File: config.mk
export PLATFORM = ihp-sg13g2
export DESIGN_NAME = uart_alu_requester_flat
export DESIGN_NICKNAME = d
export VERILOG_FILES = /design/src/rtl/uart_alu_requester_pkg.sv /design/src/rtl/uart_alu_requester_if.sv /design/src/rtl/uart_alu_requester_watchdog_counter.sv /design/src/rtl/uart_alu_requester.sv /design/src/flat_wrapper.sv
export SDC_FILE = /design/constraint.sdc
export NUM_CORES = 1
export LEC_CHECK = 0
export ABC_CLOCK_PERIOD_IN_PS = 4900
export BUFFER_PORTS_ARGS = -buffer_cell sg13g2_buf_2
export CAP_MARGIN = 0
export CORE_UTILIZATION = 60
export CTS_BUF_LIST = sg13g2_buf_16
export DETAILED_ROUTE_END_ITERATION = 8
export HOLD_SLACK_MARGIN = 0.03
export MAX_ROUTING_LAYER = Metal4
export PLACE_DENSITY = 0.92
export SYNTH_ARGS = -nofsm -noshare
export SYNTH_HDL_FRONTEND = slang
export SYNTH_HIERARCHICAL = 1
export SYNTH_SLANG_ARGS = --single-unit
File: constraint.sdc
create_clock -name i_clock -period 4.9 [get_ports i_clock]
set_input_delay 1.225 -clock i_clock [delete_from_list [all_inputs] [get_ports i_clock]]
set_output_delay 1.225 -clock i_clock [all_outputs]
set_load 0.05 [all_outputs]
File: src/rtl/uart_alu_requester_pkg.sv
// Shared widths and one-hot state encoding for the UART ALU link requester.
package uart_alu_requester_pkg;

   localparam int WIDTH_WORD             = 8;
   localparam int CANT_DATOS_ENTRADA_ALU = 8;
   localparam int CANT_BITS_OPCODE_ALU   = 8;
   localparam int CANT_DATOS_SALIDA_ALU  = 8;

   typedef enum logic [7:0] {
      ST_IDLE     = 8'b0000_0001,
      ST_SEND_A   = 8'b0000_0010,
      ST_WAIT_A   = 8'b0000_0100,
      ST_SEND_OP  = 8'b0000_1000,
      ST_WAIT_OP  = 8'b0001_0000,
      ST_SEND_B   = 8'b0010_0000,
      ST_WAIT_B   = 8'b0100_0000,
      ST_WAIT_RES = 8'b1000_0000
   } state_t;

   function automatic logic is_wait(state_t s);
      return s inside {ST_WAIT_A, ST_WAIT_OP, ST_WAIT_B, ST_WAIT_RES};
   endfunction

endpackage

File: src/rtl/uart_alu_requester_if.sv
// Request, UART transmitter and UART receiver signals seen by the requester.
interface uart_alu_requester_if #(
   parameter int WIDTH_WORD             = uart_alu_requester_pkg::WIDTH_WORD,
   parameter int CANT_DATOS_ENTRADA_ALU = uart_alu_requester_pkg::CANT_DATOS_ENTRADA_ALU,
   parameter int CANT_BITS_OPCODE_ALU   = uart_alu_requester_pkg::CANT_BITS_OPCODE_ALU,
   parameter int CANT_DATOS_SALIDA_ALU  = uart_alu_requester_pkg::CANT_DATOS_SALIDA_ALU
);

   logic                              i_start;
   logic [CANT_DATOS_ENTRADA_ALU-1:0] i_dato_A;
   logic [CANT_DATOS_ENTRADA_ALU-1:0] i_dato_B;
   logic [CANT_BITS_OPCODE_ALU-1:0]   i_opcode;
   logic                              o_busy;
   logic                              o_tx_start;
   logic [WIDTH_WORD-1:0]             o_data_tx;
   logic                              i_tx_done;
   logic [WIDTH_WORD-1:0]             i_data_rx;
   logic                              i_rx_done;
   logic [CANT_DATOS_SALIDA_ALU-1:0]  o_resultado;
   logic                              o_result_valid;
   logic                              o_timeout;

   modport master (
      input  i_start, i_dato_A, i_dato_B, i_opcode, i_tx_done, i_data_rx, i_rx_done,
      output o_busy, o_tx_start, o_data_tx, o_resultado, o_result_valid, o_timeout
   );

   modport slave (
      output i_start, i_dato_A, i_dato_B, i_opcode, i_tx_done, i_data_rx, i_rx_done,
      input  o_busy, o_tx_start, o_data_tx, o_resultado, o_result_valid, o_timeout
   );

endinterface

File: src/rtl/uart_alu_requester_watchdog_counter.sv
// Wait-state watchdog: down-counter reloaded on clear, expired at terminal count.
module watchdog_counter #(
   parameter int CANT_BITS_TIMEOUT = 20,
   parameter int TIMEOUT_CYCLES    = 1000000
) (
   input  logic i_clock,
   input  logic i_reset,
   input  logic clear,
   input  logic enable,
   output logic expired
);

   localparam logic [CANT_BITS_TIMEOUT-1:0] LOAD = CANT_BITS_TIMEOUT'(TIMEOUT_CYCLES - 1);

   logic [CANT_BITS_TIMEOUT-1:0] count;

   always_ff @(posedge i_clock or negedge i_reset) begin
      if (!i_reset) begin
         count <= LOAD;
      end else if (clear) begin
         count <= LOAD;
      end else if (enable && (count != '0)) begin
         count <= count - CANT_BITS_TIMEOUT'(1);
      end
   end

   assign expired = (count == '0);

endmodule

File: src/rtl/uart_alu_requester.sv
// Host-side UART ALU initiator: sends A, opcode, B as three UART words, then waits for the result word.
//  state       | meaning
//  ST_IDLE     | waiting for i_start, request latched on acceptance
//  ST_SEND_A   | issue tx_start with operand A
//  ST_WAIT_A   | wait tx_done for A
//  ST_SEND_OP  | issue tx_start with opcode
//  ST_WAIT_OP  | wait tx_done for opcode
//  ST_SEND_B   | issue tx_start with operand B
//  ST_WAIT_B   | wait tx_done for B
//  ST_WAIT_RES | wait rx_done carrying the ALU result
module uart_alu_requester #(
   parameter int WIDTH_WORD             = uart_alu_requester_pkg::WIDTH_WORD,
   parameter int CANT_DATOS_ENTRADA_ALU = uart_alu_requester_pkg::CANT_DATOS_ENTRADA_ALU,
   parameter int CANT_BITS_OPCODE_ALU   = uart_alu_requester_pkg::CANT_BITS_OPCODE_ALU,
   parameter int CANT_DATOS_SALIDA_ALU  = uart_alu_requester_pkg::CANT_DATOS_SALIDA_ALU,
   parameter int CANT_BITS_TIMEOUT      = 20,
   parameter int TIMEOUT_CYCLES         = 1000000
) (
   input  logic                 i_clock,
   input  logic                 i_reset,
   uart_alu_requester_if.master bus
);

   import uart_alu_requester_pkg::*;

   state_t                            state;
   state_t                            state_next;
   logic [CANT_DATOS_ENTRADA_ALU-1:0] dato_a_q;
   logic [CANT_DATOS_ENTRADA_ALU-1:0] dato_b_q;
   logic [CANT_BITS_OPCODE_ALU-1:0]   opcode_q;
   logic [CANT_DATOS_SALIDA_ALU-1:0]  res_cap;
   logic                              res_pend;
   logic                              to_pend;
   logic                              strobe;
   logic                              abort;
   logic                              wd_clear;
   logic                              wd_enable;
   logic                              wd_expired;

   // The awaited strobe is resolved before the watchdog, so a strobe on the expiry cycle wins.
   always_comb begin
      state_next = state;
      strobe     = 1'b0;
      case (state)
         ST_IDLE:     if (bus.i_start) state_next = ST_SEND_A;
         ST_SEND_A:   state_next = ST_WAIT_A;
         ST_WAIT_A:   begin strobe = bus.i_tx_done; if (strobe) state_next = ST_SEND_OP;  end
         ST_SEND_OP:  state_next = ST_WAIT_OP;
         ST_WAIT_OP:  begin strobe = bus.i_tx_done; if (strobe) state_next = ST_SEND_B;   end
         ST_SEND_B:   state_next = ST_WAIT_B;
         ST_WAIT_B:   begin strobe = bus.i_tx_done; if (strobe) state_next = ST_WAIT_RES; end
         ST_WAIT_RES: begin strobe = bus.i_rx_done; if (strobe) state_next = ST_IDLE;     end
         default:     state_next = ST_IDLE;
      endcase
      abort = is_wait(state) && !strobe && wd_expired;
      if (abort) state_next = ST_IDLE;
   end

   assign wd_clear  = (state_next != state);
   assign wd_enable = is_wait(state);

   watchdog_counter #(
      .CANT_BITS_TIMEOUT (CANT_BITS_TIMEOUT),
      .TIMEOUT_CYCLES    (TIMEOUT_CYCLES)
   ) u_watchdog (
      .i_clock (i_clock),
      .i_reset (i_reset),
      .clear   (wd_clear),
      .enable  (wd_enable),
      .expired (wd_expired)
   );

   // Outputs are registered from the current state, so they trail the state register by one cycle.
   always_ff @(posedge i_clock or negedge i_reset) begin
      if (!i_reset) begin
         state              <= ST_IDLE;
         dato_a_q           <= '0;
         dato_b_q           <= '0;
         opcode_q           <= '0;
         res_cap            <= '0;
         res_pend           <= 1'b0;
         to_pend            <= 1'b0;
         bus.o_busy         <= 1'b0;
         bus.o_tx_start     <= 1'b0;
         bus.o_data_tx      <= '0;
         bus.o_resultado    <= '0;
         bus.o_result_valid <= 1'b0;
         bus.o_timeout      <= 1'b0;
      end else begin
         state <= state_next;
         if ((state == ST_IDLE) && bus.i_start) begin
            dato_a_q <= bus.i_dato_A;
            dato_b_q <= bus.i_dato_B;
            opcode_q <= bus.i_opcode;
         end
         if ((state == ST_WAIT_RES) && bus.i_rx_done) begin
            res_cap <= bus.i_data_rx[CANT_DATOS_SALIDA_ALU-1:0];
         end
         res_pend <= (state == ST_WAIT_RES) && bus.i_rx_done;
         to_pend  <= abort;

         bus.o_busy     <= (state != ST_IDLE);
         bus.o_tx_start <= state inside {ST_SEND_A, ST_SEND_OP, ST_SEND_B};
         case (state)
            ST_SEND_A:  bus.o_data_tx <= WIDTH_WORD'(dato_a_q);
            ST_SEND_OP: bus.o_data_tx <= WIDTH_WORD'(opcode_q);
            ST_SEND_B:  bus.o_data_tx <= WIDTH_WORD'(dato_b_q);
            default:    bus.o_data_tx <= bus.o_data_tx;
         endcase
         bus.o_result_valid <= res_pend;
         if (res_pend) bus.o_resultado <= res_cap;
         bus.o_timeout <= to_pend;
      end
   end

endmodule
File: src/flat_wrapper.sv
// flat-port wrapper written by rule: the top's interface ports become plain ports
module uart_alu_requester_flat import uart_alu_requester_pkg::*;
#(
   parameter int WIDTH_WORD             = uart_alu_requester_pkg::WIDTH_WORD,
   parameter int CANT_DATOS_ENTRADA_ALU = uart_alu_requester_pkg::CANT_DATOS_ENTRADA_ALU,
   parameter int CANT_BITS_OPCODE_ALU   = uart_alu_requester_pkg::CANT_BITS_OPCODE_ALU,
   parameter int CANT_DATOS_SALIDA_ALU  = uart_alu_requester_pkg::CANT_DATOS_SALIDA_ALU,
   parameter int CANT_BITS_TIMEOUT      = 20,
   parameter int TIMEOUT_CYCLES         = 1000000
)
  (i_clock, i_reset, bus_i_start, bus_i_dato_A, bus_i_dato_B, bus_i_opcode, bus_i_tx_done, bus_i_data_rx, bus_i_rx_done, bus_o_busy, bus_o_tx_start, bus_o_data_tx, bus_o_resultado, bus_o_result_valid, bus_o_timeout);
  uart_alu_requester_if #(.WIDTH_WORD(WIDTH_WORD), .CANT_DATOS_ENTRADA_ALU(CANT_DATOS_ENTRADA_ALU), .CANT_BITS_OPCODE_ALU(CANT_BITS_OPCODE_ALU), .CANT_DATOS_SALIDA_ALU(CANT_DATOS_SALIDA_ALU)) bus_i ();
  input  logic i_clock;
  input  logic i_reset;
  input wire logic [$bits(bus_i.i_start)-1:0] bus_i_start;
  input wire logic [$bits(bus_i.i_dato_A)-1:0] bus_i_dato_A;
  input wire logic [$bits(bus_i.i_dato_B)-1:0] bus_i_dato_B;
  input wire logic [$bits(bus_i.i_opcode)-1:0] bus_i_opcode;
  input wire logic [$bits(bus_i.i_tx_done)-1:0] bus_i_tx_done;
  input wire logic [$bits(bus_i.i_data_rx)-1:0] bus_i_data_rx;
  input wire logic [$bits(bus_i.i_rx_done)-1:0] bus_i_rx_done;
  output wire logic [$bits(bus_i.o_busy)-1:0] bus_o_busy;
  output wire logic [$bits(bus_i.o_tx_start)-1:0] bus_o_tx_start;
  output wire logic [$bits(bus_i.o_data_tx)-1:0] bus_o_data_tx;
  output wire logic [$bits(bus_i.o_resultado)-1:0] bus_o_resultado;
  output wire logic [$bits(bus_i.o_result_valid)-1:0] bus_o_result_valid;
  output wire logic [$bits(bus_i.o_timeout)-1:0] bus_o_timeout;
  assign bus_i.i_start = bus_i_start;
  assign bus_i.i_dato_A = bus_i_dato_A;
  assign bus_i.i_dato_B = bus_i_dato_B;
  assign bus_i.i_opcode = bus_i_opcode;
  assign bus_i.i_tx_done = bus_i_tx_done;
  assign bus_i.i_data_rx = bus_i_data_rx;
  assign bus_i.i_rx_done = bus_i_rx_done;
  assign bus_o_busy = bus_i.o_busy;
  assign bus_o_tx_start = bus_i.o_tx_start;
  assign bus_o_data_tx = bus_i.o_data_tx;
  assign bus_o_resultado = bus_i.o_resultado;
  assign bus_o_result_valid = bus_i.o_result_valid;
  assign bus_o_timeout = bus_i.o_timeout;
  uart_alu_requester #(.WIDTH_WORD(WIDTH_WORD), .CANT_DATOS_ENTRADA_ALU(CANT_DATOS_ENTRADA_ALU), .CANT_BITS_OPCODE_ALU(CANT_BITS_OPCODE_ALU), .CANT_DATOS_SALIDA_ALU(CANT_DATOS_SALIDA_ALU), .CANT_BITS_TIMEOUT(CANT_BITS_TIMEOUT), .TIMEOUT_CYCLES(TIMEOUT_CYCLES)) u_core (.i_clock(i_clock), .i_reset(i_reset), .bus(bus_i));
endmodule
==> flow_summary.ini, run 1 <==
[status]
status = complete, but fails checks
violations = fanout limit

[floorplanning]
io_pins = 57
start_util_pct = 62.1
tap_cells = 0
die_w_microns = 144
dieHeight_microns = 144
rows = 28
core_sq_um = 11500
die-area_sq_um = 20800

[worst_setup_path]
slowest_delay_ps = 290
cp.required_ps = 4990
setup.worst_path.start_class = input pin
crit_path_end_kind = register
r2r_slack_ps = 2320
crit_type = input pin to register
cp_cell_sequence = buf_2, and2_1, a221oi_1, and2_1, nor2_2, o21ai_1, buf_1, buf_1, nor2_1, mux2_1
crit_fanout = 7
critPathSlowestCell = a221oi_1
cp_data_arrival_time_ps = 2760

[global_routing]
grt_max_degree = 17
globalRoutemetal3Util_pct = 12.1
grt_pass1_vias = 3170
grt_pass1_wl_mm = 20.8
metal2_usage_pct = 23.7
metal4_usage_pct = 0.986
grt_remaining_overflow = 0
grtUsageTotal_pct = 12.2
antenna_found_initial = 0
top_usage_layer = Metal2

[clock_tree]
ctsHoldBuffers = 0
clock_sinks = 82
cts_buffer_depth = 2
htreeDepth = 4
postCtsSetupRepairBufs = 0
cts_tree = done
insertion_delay_ps = 210
cts-root-buf = buf_16
cts_buffers = 17
ctsResizeCount = 0
clkTransAtPathRegs_ps = 20

[yosys]
yosysTopAreaCellShare_pct = 56.1
synth_commonest_cells = dfrbpq_1, mux2_1, nor2_1, a21oi_1, and2_1
synth_area_sq_um = 7170
yosys_warnings = 5
yosysTopAreaCell = dfrbpq_1
seq_area_frac_synth_pct = 56.1
avgSynthCellArea_sq_um = 20.0
syn_nets = 396
synth_cell_types = 33
yosysMostFrequentCell = dfrbpq_1
synth_ff_type = dfrbpq_1
synth_seq_cells = 82
synth_area_leaders = dfrbpq_1, mux2_1, nor2_1
synth_cells = 359

[route]
wl_mm = 13.2
first_pass_iters = 5
via_per_inst = 6.75
via_count = 3098
wl_per_cell_microns = 28.7
wl_metal4_microns = 980
drtAntennaViolNets = 0
drc = 0
drt_iter0_markers = 312
wl_metal3_mm = 5.10
metal2Wirelength_mm = 7.07

[power_and_ir_drop]
p_int_mw = 1.78
p_clk_share_pct = 31.8
p_sw_share_pct = 21.9
p_switching_uw = 499
worst_ir_drop_vdd_mv = 1.90
power_density_nw_per_um2 = 269
pwr-share-comb_pct = 16.9
p_seq_share_pct = 51.3
leakage_nw = 265

[timing]
rsz0062_at_grt = no
post-route-period-util_pct = 54.4
maxSlewViolCount = 0
fin_worst_skew_ps = 3.35
fmax_mhz = 375
finalCriticalPeriod_ps = 2670
setup_tns_ps = 0
drv_fanout = 1
tightest_slew_ps = 503
hold_viol = 0
slew_headroom_pct = 79.9
setup_violations = 0

[place]
place.gp.congestion = 0.661
portBuffers = 56
post-dp-hpwl_mm = 9.63
dp_cells = 428

[cells_and_area]
syn_to_final_growth_pct = 18.3
n_antenna_cell = 0
filler_cell_count = 434
drive_gt1_share_pct = 18.1
post-route-util_pct = 73.5
nets = 484
final_cells = 459

[hold_path]
min_path_type = register to register

[flow_run]
maxCapViolations = 0
final timing paths:
path	cells past startpoint	from	end
max	10	bus_i_rx_done	u_core/u_watchdog/count[9]
min	0	u_core/to_pend	u_core/bus.o_timeout
max reg2reg	13	u_core/u_watchdog/count[14]	u_core/u_watchdog/count[9]
min reg2reg	0	u_core/to_pend	u_core/bus.o_timeout
max in group asynchronous	5	i_reset	u_core/opcode_q[2]
min in group asynchronous	1	i_reset	u_core/dato_a_q[6]
cell type report:
type,instances,area (sq um),area share [%]
clock buffers,17,771,9.10
clock inverters,14,76.2,0.899
inverters,11,59.9,0.707
flip-flops and latches,82,4020,47.4
repair buffers,90,755,8.91
multi-input cells,245,2790,33.0
registers in the layout, indices dropped and copies added (netlist names), 8 cells and up:
name / flops
u_core/state: 8
u_core/opcode_q: 8
u_core/res_cap: 8
u_core/bus.o_data_tx: 8
u_core/bus.o_resultado: 8
u_core/dato_b_q: 8
u_core/u_watchdog/count: 20
u_core/dato_a_q: 8
cells in the final DEF, fill, tap and decap left out, types with 9 or more instances in the layout:
cell type and n:
a21oi_1 25, a221oi_1 12, and2_1 22, buf_1 34
buf_16 17, buf_2 56, dfrbpq_1 82, inv_1 25
mux2_1 48, nand3_1 11, nand4_1 14, nor2_1 36
nor2b_1 11, nor3_1 9, o21ai_1 16
layer usage:
layer,up-vias,part of all wire [%]
Metal5,-,0
Metal4,0,7.5
Metal3,147,39
Metal2,1421,54
Metal1,1530,-
power by group through the flow:
| stage | registers, mW | clock network (mW) | logic (mW) |
|---|---|---|---|
| 3_5_place_dp | 1.17 | 0 | 0.376 |
| 6_report | 1.17 | 0.724 | 0.385 |
| 4_1_cts | 1.17 | 0.731 | 0.385 |
| 3_3_place_gp | 1.17 | 0 | 0.359 |
| 5_1_grt | 1.18 | 0.755 | 0.416 |
| 2_1_floorplan | 1.21 | 0 | 0.227 |
stage by stage:
step	instance area, sq um	setup slack (ps)	hold WS [ps]	power (mW)
2_1_floorplan	7170	2540	184	1.44
3_3_place_gp	7630	2260	190	1.53
6_report	8470	2230	200	2.28
4_1_cts	8470	2260	203	2.28
3_5_place_dp	7630	2100	187	1.55
5_1_grt	8470	2100	206	2.35
cells by family (layout without fill, tap and decap cells):
| kind of cell | after synthesis | count (layout) | synth area share [%] |
|---|---|---|---|
| DFF | 82 | 82 | 56.1 |
| muxes | 48 | 48 | 12.2 |
| AOI/OAI and AO/OA | 55 | 55 | 7.95 |
| and+or+nand+nor | 139 | 139 | 18.3 |
| buffers and inverters | 32 | 132 | 4.94 |
| xor gates and xnor gates | 3 | 3 | 0.608 |
critical path, delay by kind of cell:
family / cells / cell delay, ps
and+or+nand+nor: 4 / 440
buffers and inverters: 3 / 480
AOI/OAI and AO/OA: 2 / 490
muxes: 1 / 110
(Power assumes the default switching activity.)
==> run 2, diff against run 1 <==
- ABC_CLOCK_PERIOD_IN_PS: 4900 -> 2230
- CORE_UTILIZATION: 60 -> 52
- PLACE_DENSITY: 0.92 -> 0.85
- clock period: 4.9 -> 2.23 ns (I/O delays scaled with it)
==> flow_summary.ini, run 2 (same netlist as run 1, synthesis figures left out) <==
[floorplanning]
tap_cells = 0
core_sq_um = 13300
io_pins = 57
dieHeight_microns = 152
die_w_microns = 152
rows = 30
die-area_sq_um = 23200
start_util_pct = 53.9

[cells_and_area]
largest_reg_flops = 20
top_register = u_core/u_watchdog/count
drive_gt1_share_pct = 18.1
syn_to_final_growth_pct = 19.3
final_cell_mix = dfrbpq_1, buf_2, mux2_1, buf_1, nor2_1
n_antenna_cell = 0
final_common_cell = dfrbpq_1
nets = 494

[timing]
tightest_slew_ps = 334
setup_violations = 0
finalCriticalPeriod_ps = 2010
slew_headroom_pct = 86.7
drv_fanout = 1
fmax_mhz = 497
rsz0062_at_grt = no
setup_tns_ps = 0
hold_viol = 0
maxSlewViolCount = 0
fin_worst_skew_ps = 10.5
post-route-period-util_pct = 90.3

[power_and_ir_drop]
finalPower_mw = 5.01
p_clk_share_pct = 31.8
p_sw_share_pct = 21.8
leakage_nw = 362
worst_ir_drop_vdd_mv = 5.68
p_int_mw = 3.92
power_density_nw_per_um2 = 586
p_switching_mw = 1.09
p_seq_share_pct = 51.1
pwr-share-comb_pct = 17.1

[clock_tree]
cts_buffers = 17
cts-root-buf = buf_16
cts_tree = done
clock_sinks = 82
htreeDepth = 4
clkTransAtPathRegs_ps = 20
insertion_delay_ps = 210
cts_buffer_depth = 2

[status]
status = complete, but fails checks
violations = fanout limit

[place]
place.gp.congestion = 0.658
portBuffers = 56
post-dp-hpwl_mm = 9.79

[global_routing]
grt_remaining_overflow = 0
grt_max_degree = 17
grt_pass1_wl_mm = 21.0
grt_pass1_vias = 3235
antenna_found_initial = 0
grtUsageTotal_pct = 11.0

[route]
drt_iter0_markers = 210
wl_mm = 13.0
metal2Wirelength_mm = 6.99
via_count = 3076
drtAntennaViolNets = 0
wl_per_cell_microns = 27.7
via_per_inst = 6.56
wl_metal3_mm = 5.42
wl_metal4_microns = 588
drc = 0
first_pass_iters = 4

[hold_path]
min_path_type = register to register
min-delay-start = u_core/to_pend
hold_depth = 0
holdPathEnd = u_core/bus.o_timeout

[worst_setup_path]
r2r_slack_ps = 220
crit_path_start = u_core/u_watchdog/count[14]
crit_path_end_kind = register
crit_type = register to register
setup.worst_path.start_class = register
worstRegToRegCells = 13
cp_data_arrival_time_ps = 2100
r2r_end = u_core/u_watchdog/count[14]
reg2reg_from = u_core/u_watchdog/count[14]
crit_fanout = 8
cp.required_ps = 2320

[flow_run]
maxCapViolations = 0
==> run 2: cell count changes in the layout (fill, tap and decap cells not counted), sizes merged <==
cell  before  now
buf      107  117
==> run 2: cell type report <==
type,instances,area (sq um)
clock buffer,17,771
clock inverter,14,76.2
fill,613,4730
inverter,11,59.9
multi-input combinational,245,2790
sequential,82,4020
timing repair buffer,100,831
==> run 2: per-stage QoR <==
stage / hold WS, ps / setup WS [ps] / cell area, sq um / instances / util, %
floorplan: 184 / 407 / 7170 / 359 / -
global placement: 194 / 255 / 7700 / 438 / 58.0
detailed placement: 198 / 140 / 7700 / 438 / 58.0
CTS: 193 / 124 / 8550 / 469 / 64.3
global route: 175 / 8.39 / 8550 / 469 / 64.4
finish: 193 / 217 / 8550 / 469 / 64.4
==> run 2: how the worst max path moves through the flow <==
stage                                   to  slack (ps)  depth (start not counted)
4_1_cts        u_core/u_watchdog/count[17]         120                         13
5_1_grt        u_core/u_watchdog/count[17]           8                         13
3_5_place_dp   u_core/u_watchdog/count[17]         140                         13
6_report       u_core/u_watchdog/count[14]         220                         13
3_3_place_gp   u_core/u_watchdog/count[14]         250                         13
2_1_floorplan   u_core/u_watchdog/count[7]         410                         14
==> run 2: repair_timing <==
action	CTS	global route
setup endpoints to repair	0	7
setup buffers	0	0
hold endpoints to repair	0	0
hold buffers	0	0
resized for setup	0	2
==> run 2: routing by layer <==
layer | vias to the layer above | track usage (%) | share of wire, %
Metal1 | 1560 | - | -
Metal2 | 1413 | 21.2 | 54
Metal3 | 103 | 11.5 | 42
Metal4 | 0 | 0.216 | 4.5
Metal5 | - | - | 0
==> run 2: worst max-delay path: stages, from the launching register on <==
cell      delay, ps
dfrbpq_1        250
nand4_1         160
nor3_1          170
nand4_1         190
nor2_1          120
inv_1            50
a221oi_1        120
and2_1          200
nor2_2           60
o21ai_1         110
buf_2           150
buf_2           140
nor2_1           50
mux2_1          120
==> run 2: power by group through the flow <==
stage | sequential (mW) | clock, mW | combinational (mW)
floorplan | 2.66 | 0 | 0.499
global placement | 2.56 | 0 | 0.815
detailed placement | 2.57 | 0 | 0.842
CTS | 2.56 | 1.61 | 0.850
global route | 2.59 | 1.67 | 0.933
finish | 2.56 | 1.59 | 0.856
==> run 3, diff against run 2 <==
- CORE_MARGIN: default -> 24
==> flow_summary.ini, run 3 (same netlist as run 1, synthesis figures left out) <==
[timing]
finalCriticalPeriod_ps = 2010
fmax_mhz = 497
slew_headroom_pct = 83.4
fin_worst_skew_ps = 3.55
post-route-period-util_pct = 90.2
maxSlewViolCount = 0
setup_tns_ps = 0
hold_ws_ps = 192
setup_violations = 0
rsz0062_at_grt = no
tightest_slew_ps = 416
drv_fanout = 1
setup_ws_ps = 218
hold_viol = 0

[clock_tree]
ctsResizeCount = 0
insertion_delay_ps = 210
cts-root-buf = buf_16
cts_buffers = 17
htreeDepth = 4
ctsHoldBuffers = 0
clkTransAtPathRegs_ps = 20
cts_buffer_depth = 2
postCtsSetupRepairBufs = 0
clock_sinks = 82
cts_tree = done

[power_and_ir_drop]
p_seq_share_pct = 51.4
p_int_mw = 3.91
finalPower_mw = 4.99
p_sw_share_pct = 21.6
power_density_nw_per_um2 = 586
p_switching_mw = 1.08
pwr-share-comb_pct = 16.7
leakage_nw = 356
p_clk_share_pct = 31.8
worst_ir_drop_vdd_mv = 5.78

[cells_and_area]
largest_reg_flops = 20
nets = 488
final_common_cell = dfrbpq_1
syn_to_final_growth_pct = 18.7
filler_cell_count = 650
n_antenna_cell = 0
top_register = u_core/u_watchdog/count
post-route-util_pct = 64.0
drive_gt1_share_pct = 18.4
final_cells = 463
final_cell_mix = dfrbpq_1, buf_2, mux2_1, nor2_1, buf_1
postLayoutCellArea_sq_um = 8510

[route]
wl_mm = 12.6
first_pass_iters = 4
via_count = 2993
drc = 0
drt_iter0_markers = 206
via_per_inst = 6.46
drtAntennaViolNets = 0
wl_per_cell_microns = 27.2

[global_routing]
grt_max_degree = 17
grt_remaining_overflow = 0
grt_pass1_wl_mm = 20.4
grtUsageTotal_pct = 9.22
grt_pass1_vias = 3075
antenna_found_initial = 0

[place]
place.gp.congestion = 0.634
dp_cells = 432
post-dp-hpwl_mm = 9.49
portBuffers = 56
pre_cts_slack_ps = 242
placed_cell_area_sq_um = 7660

[floorplanning]
io_pins = 57
tap_cells = 0
dieHeight_microns = 165
rows = 30
start_util_pct = 53.9
die_w_microns = 165
die-area_sq_um = 27400
core_sq_um = 13300

[status]
status = complete, but fails checks
violations = fanout limit

[worst_setup_path]
cp.depth = 14
cp_cell_sequence = nand4_1, nor3_1, nand4_1, nor2_1, inv_1, a221oi_1, and2_1, nor2_2, o21ai_1, buf_2, buf_1, nor2_1, o21ai_1, o21ai_1
cp.required_ps = 2320
setup.worst_path.start_class = register
r2r_slack_ps = 220
cpMostUsedCell = o21ai_1
cp_num_buf_inv = 3
cp_data_arrival_time_ps = 2100
slowest_delay_ps = 230
critPathSlowestCell = dfrbpq_1
worstRegToRegCells = 14
crit_path_end_kind = register
cp_top_family = simple AND/OR/NAND/NOR gates
crit_fanout = 8
crit_type = register to register

[hold_path]
min_path_type = register to register
hold_depth = 0

[flow_run]
maxCapViolations = 0
[run 3: final timing paths]
path	start	to
max	u_core/u_watchdog/count[14]	u_core/u_watchdog/count[15]
min	u_core/to_pend	u_core/bus.o_timeout
max reg2reg	u_core/u_watchdog/count[14]	u_core/u_watchdog/count[15]
min reg2reg	u_core/to_pend	u_core/bus.o_timeout
max in group asynchronous	i_reset	u_core/u_watchdog/count[9]
min in group asynchronous	i_reset	u_core/bus.o_data_tx[5]
[run 3: worst register-to-register path, stage by stage (launching register included)]
cell and delay, ps:
dfrbpq_1 230, nand4_1 170, nor3_1 180, nand4_1 190, nor2_1 120, inv_1 50
a221oi_1 140, and2_1 160, nor2_2 50, o21ai_1 140, buf_2 160, buf_1 130
nor2_1 50, o21ai_1 40, o21ai_1 70
[run 3: final cells by class]
cell class | count | area, sq um | area share [%]
clock buffers | 17 | 771 | 9.07
clock inverters | 14 | 76.2 | 0.896
inverters | 11 | 59.9 | 0.704
multi-input cells | 245 | 2790 | 32.8
flip-flops and latches | 82 | 4020 | 47.2
repair buffers | 94 | 787 | 9.26
[run 3: metal layers]
metal / track usage, % / up-vias / wire length (microns)
Metal1: - / 1547 / -
Metal3: 10.6 / 75 / 5610
Metal4: 0 / 0 / 288
Metal5: - / - / 0
Metal2: 16.7 / 1371 / 6670
[run 3: power groups by stage]
stage	combinational (mW)	clock (mW)	sequential, mW
2_1_floorplan	0.499	0	2.66
3_3_place_gp	0.797	0	2.57
3_5_place_dp	0.827	0	2.58
4_1_cts	0.832	1.61	2.57
5_1_grt	0.909	1.67	2.60
6_report	0.834	1.59	2.56
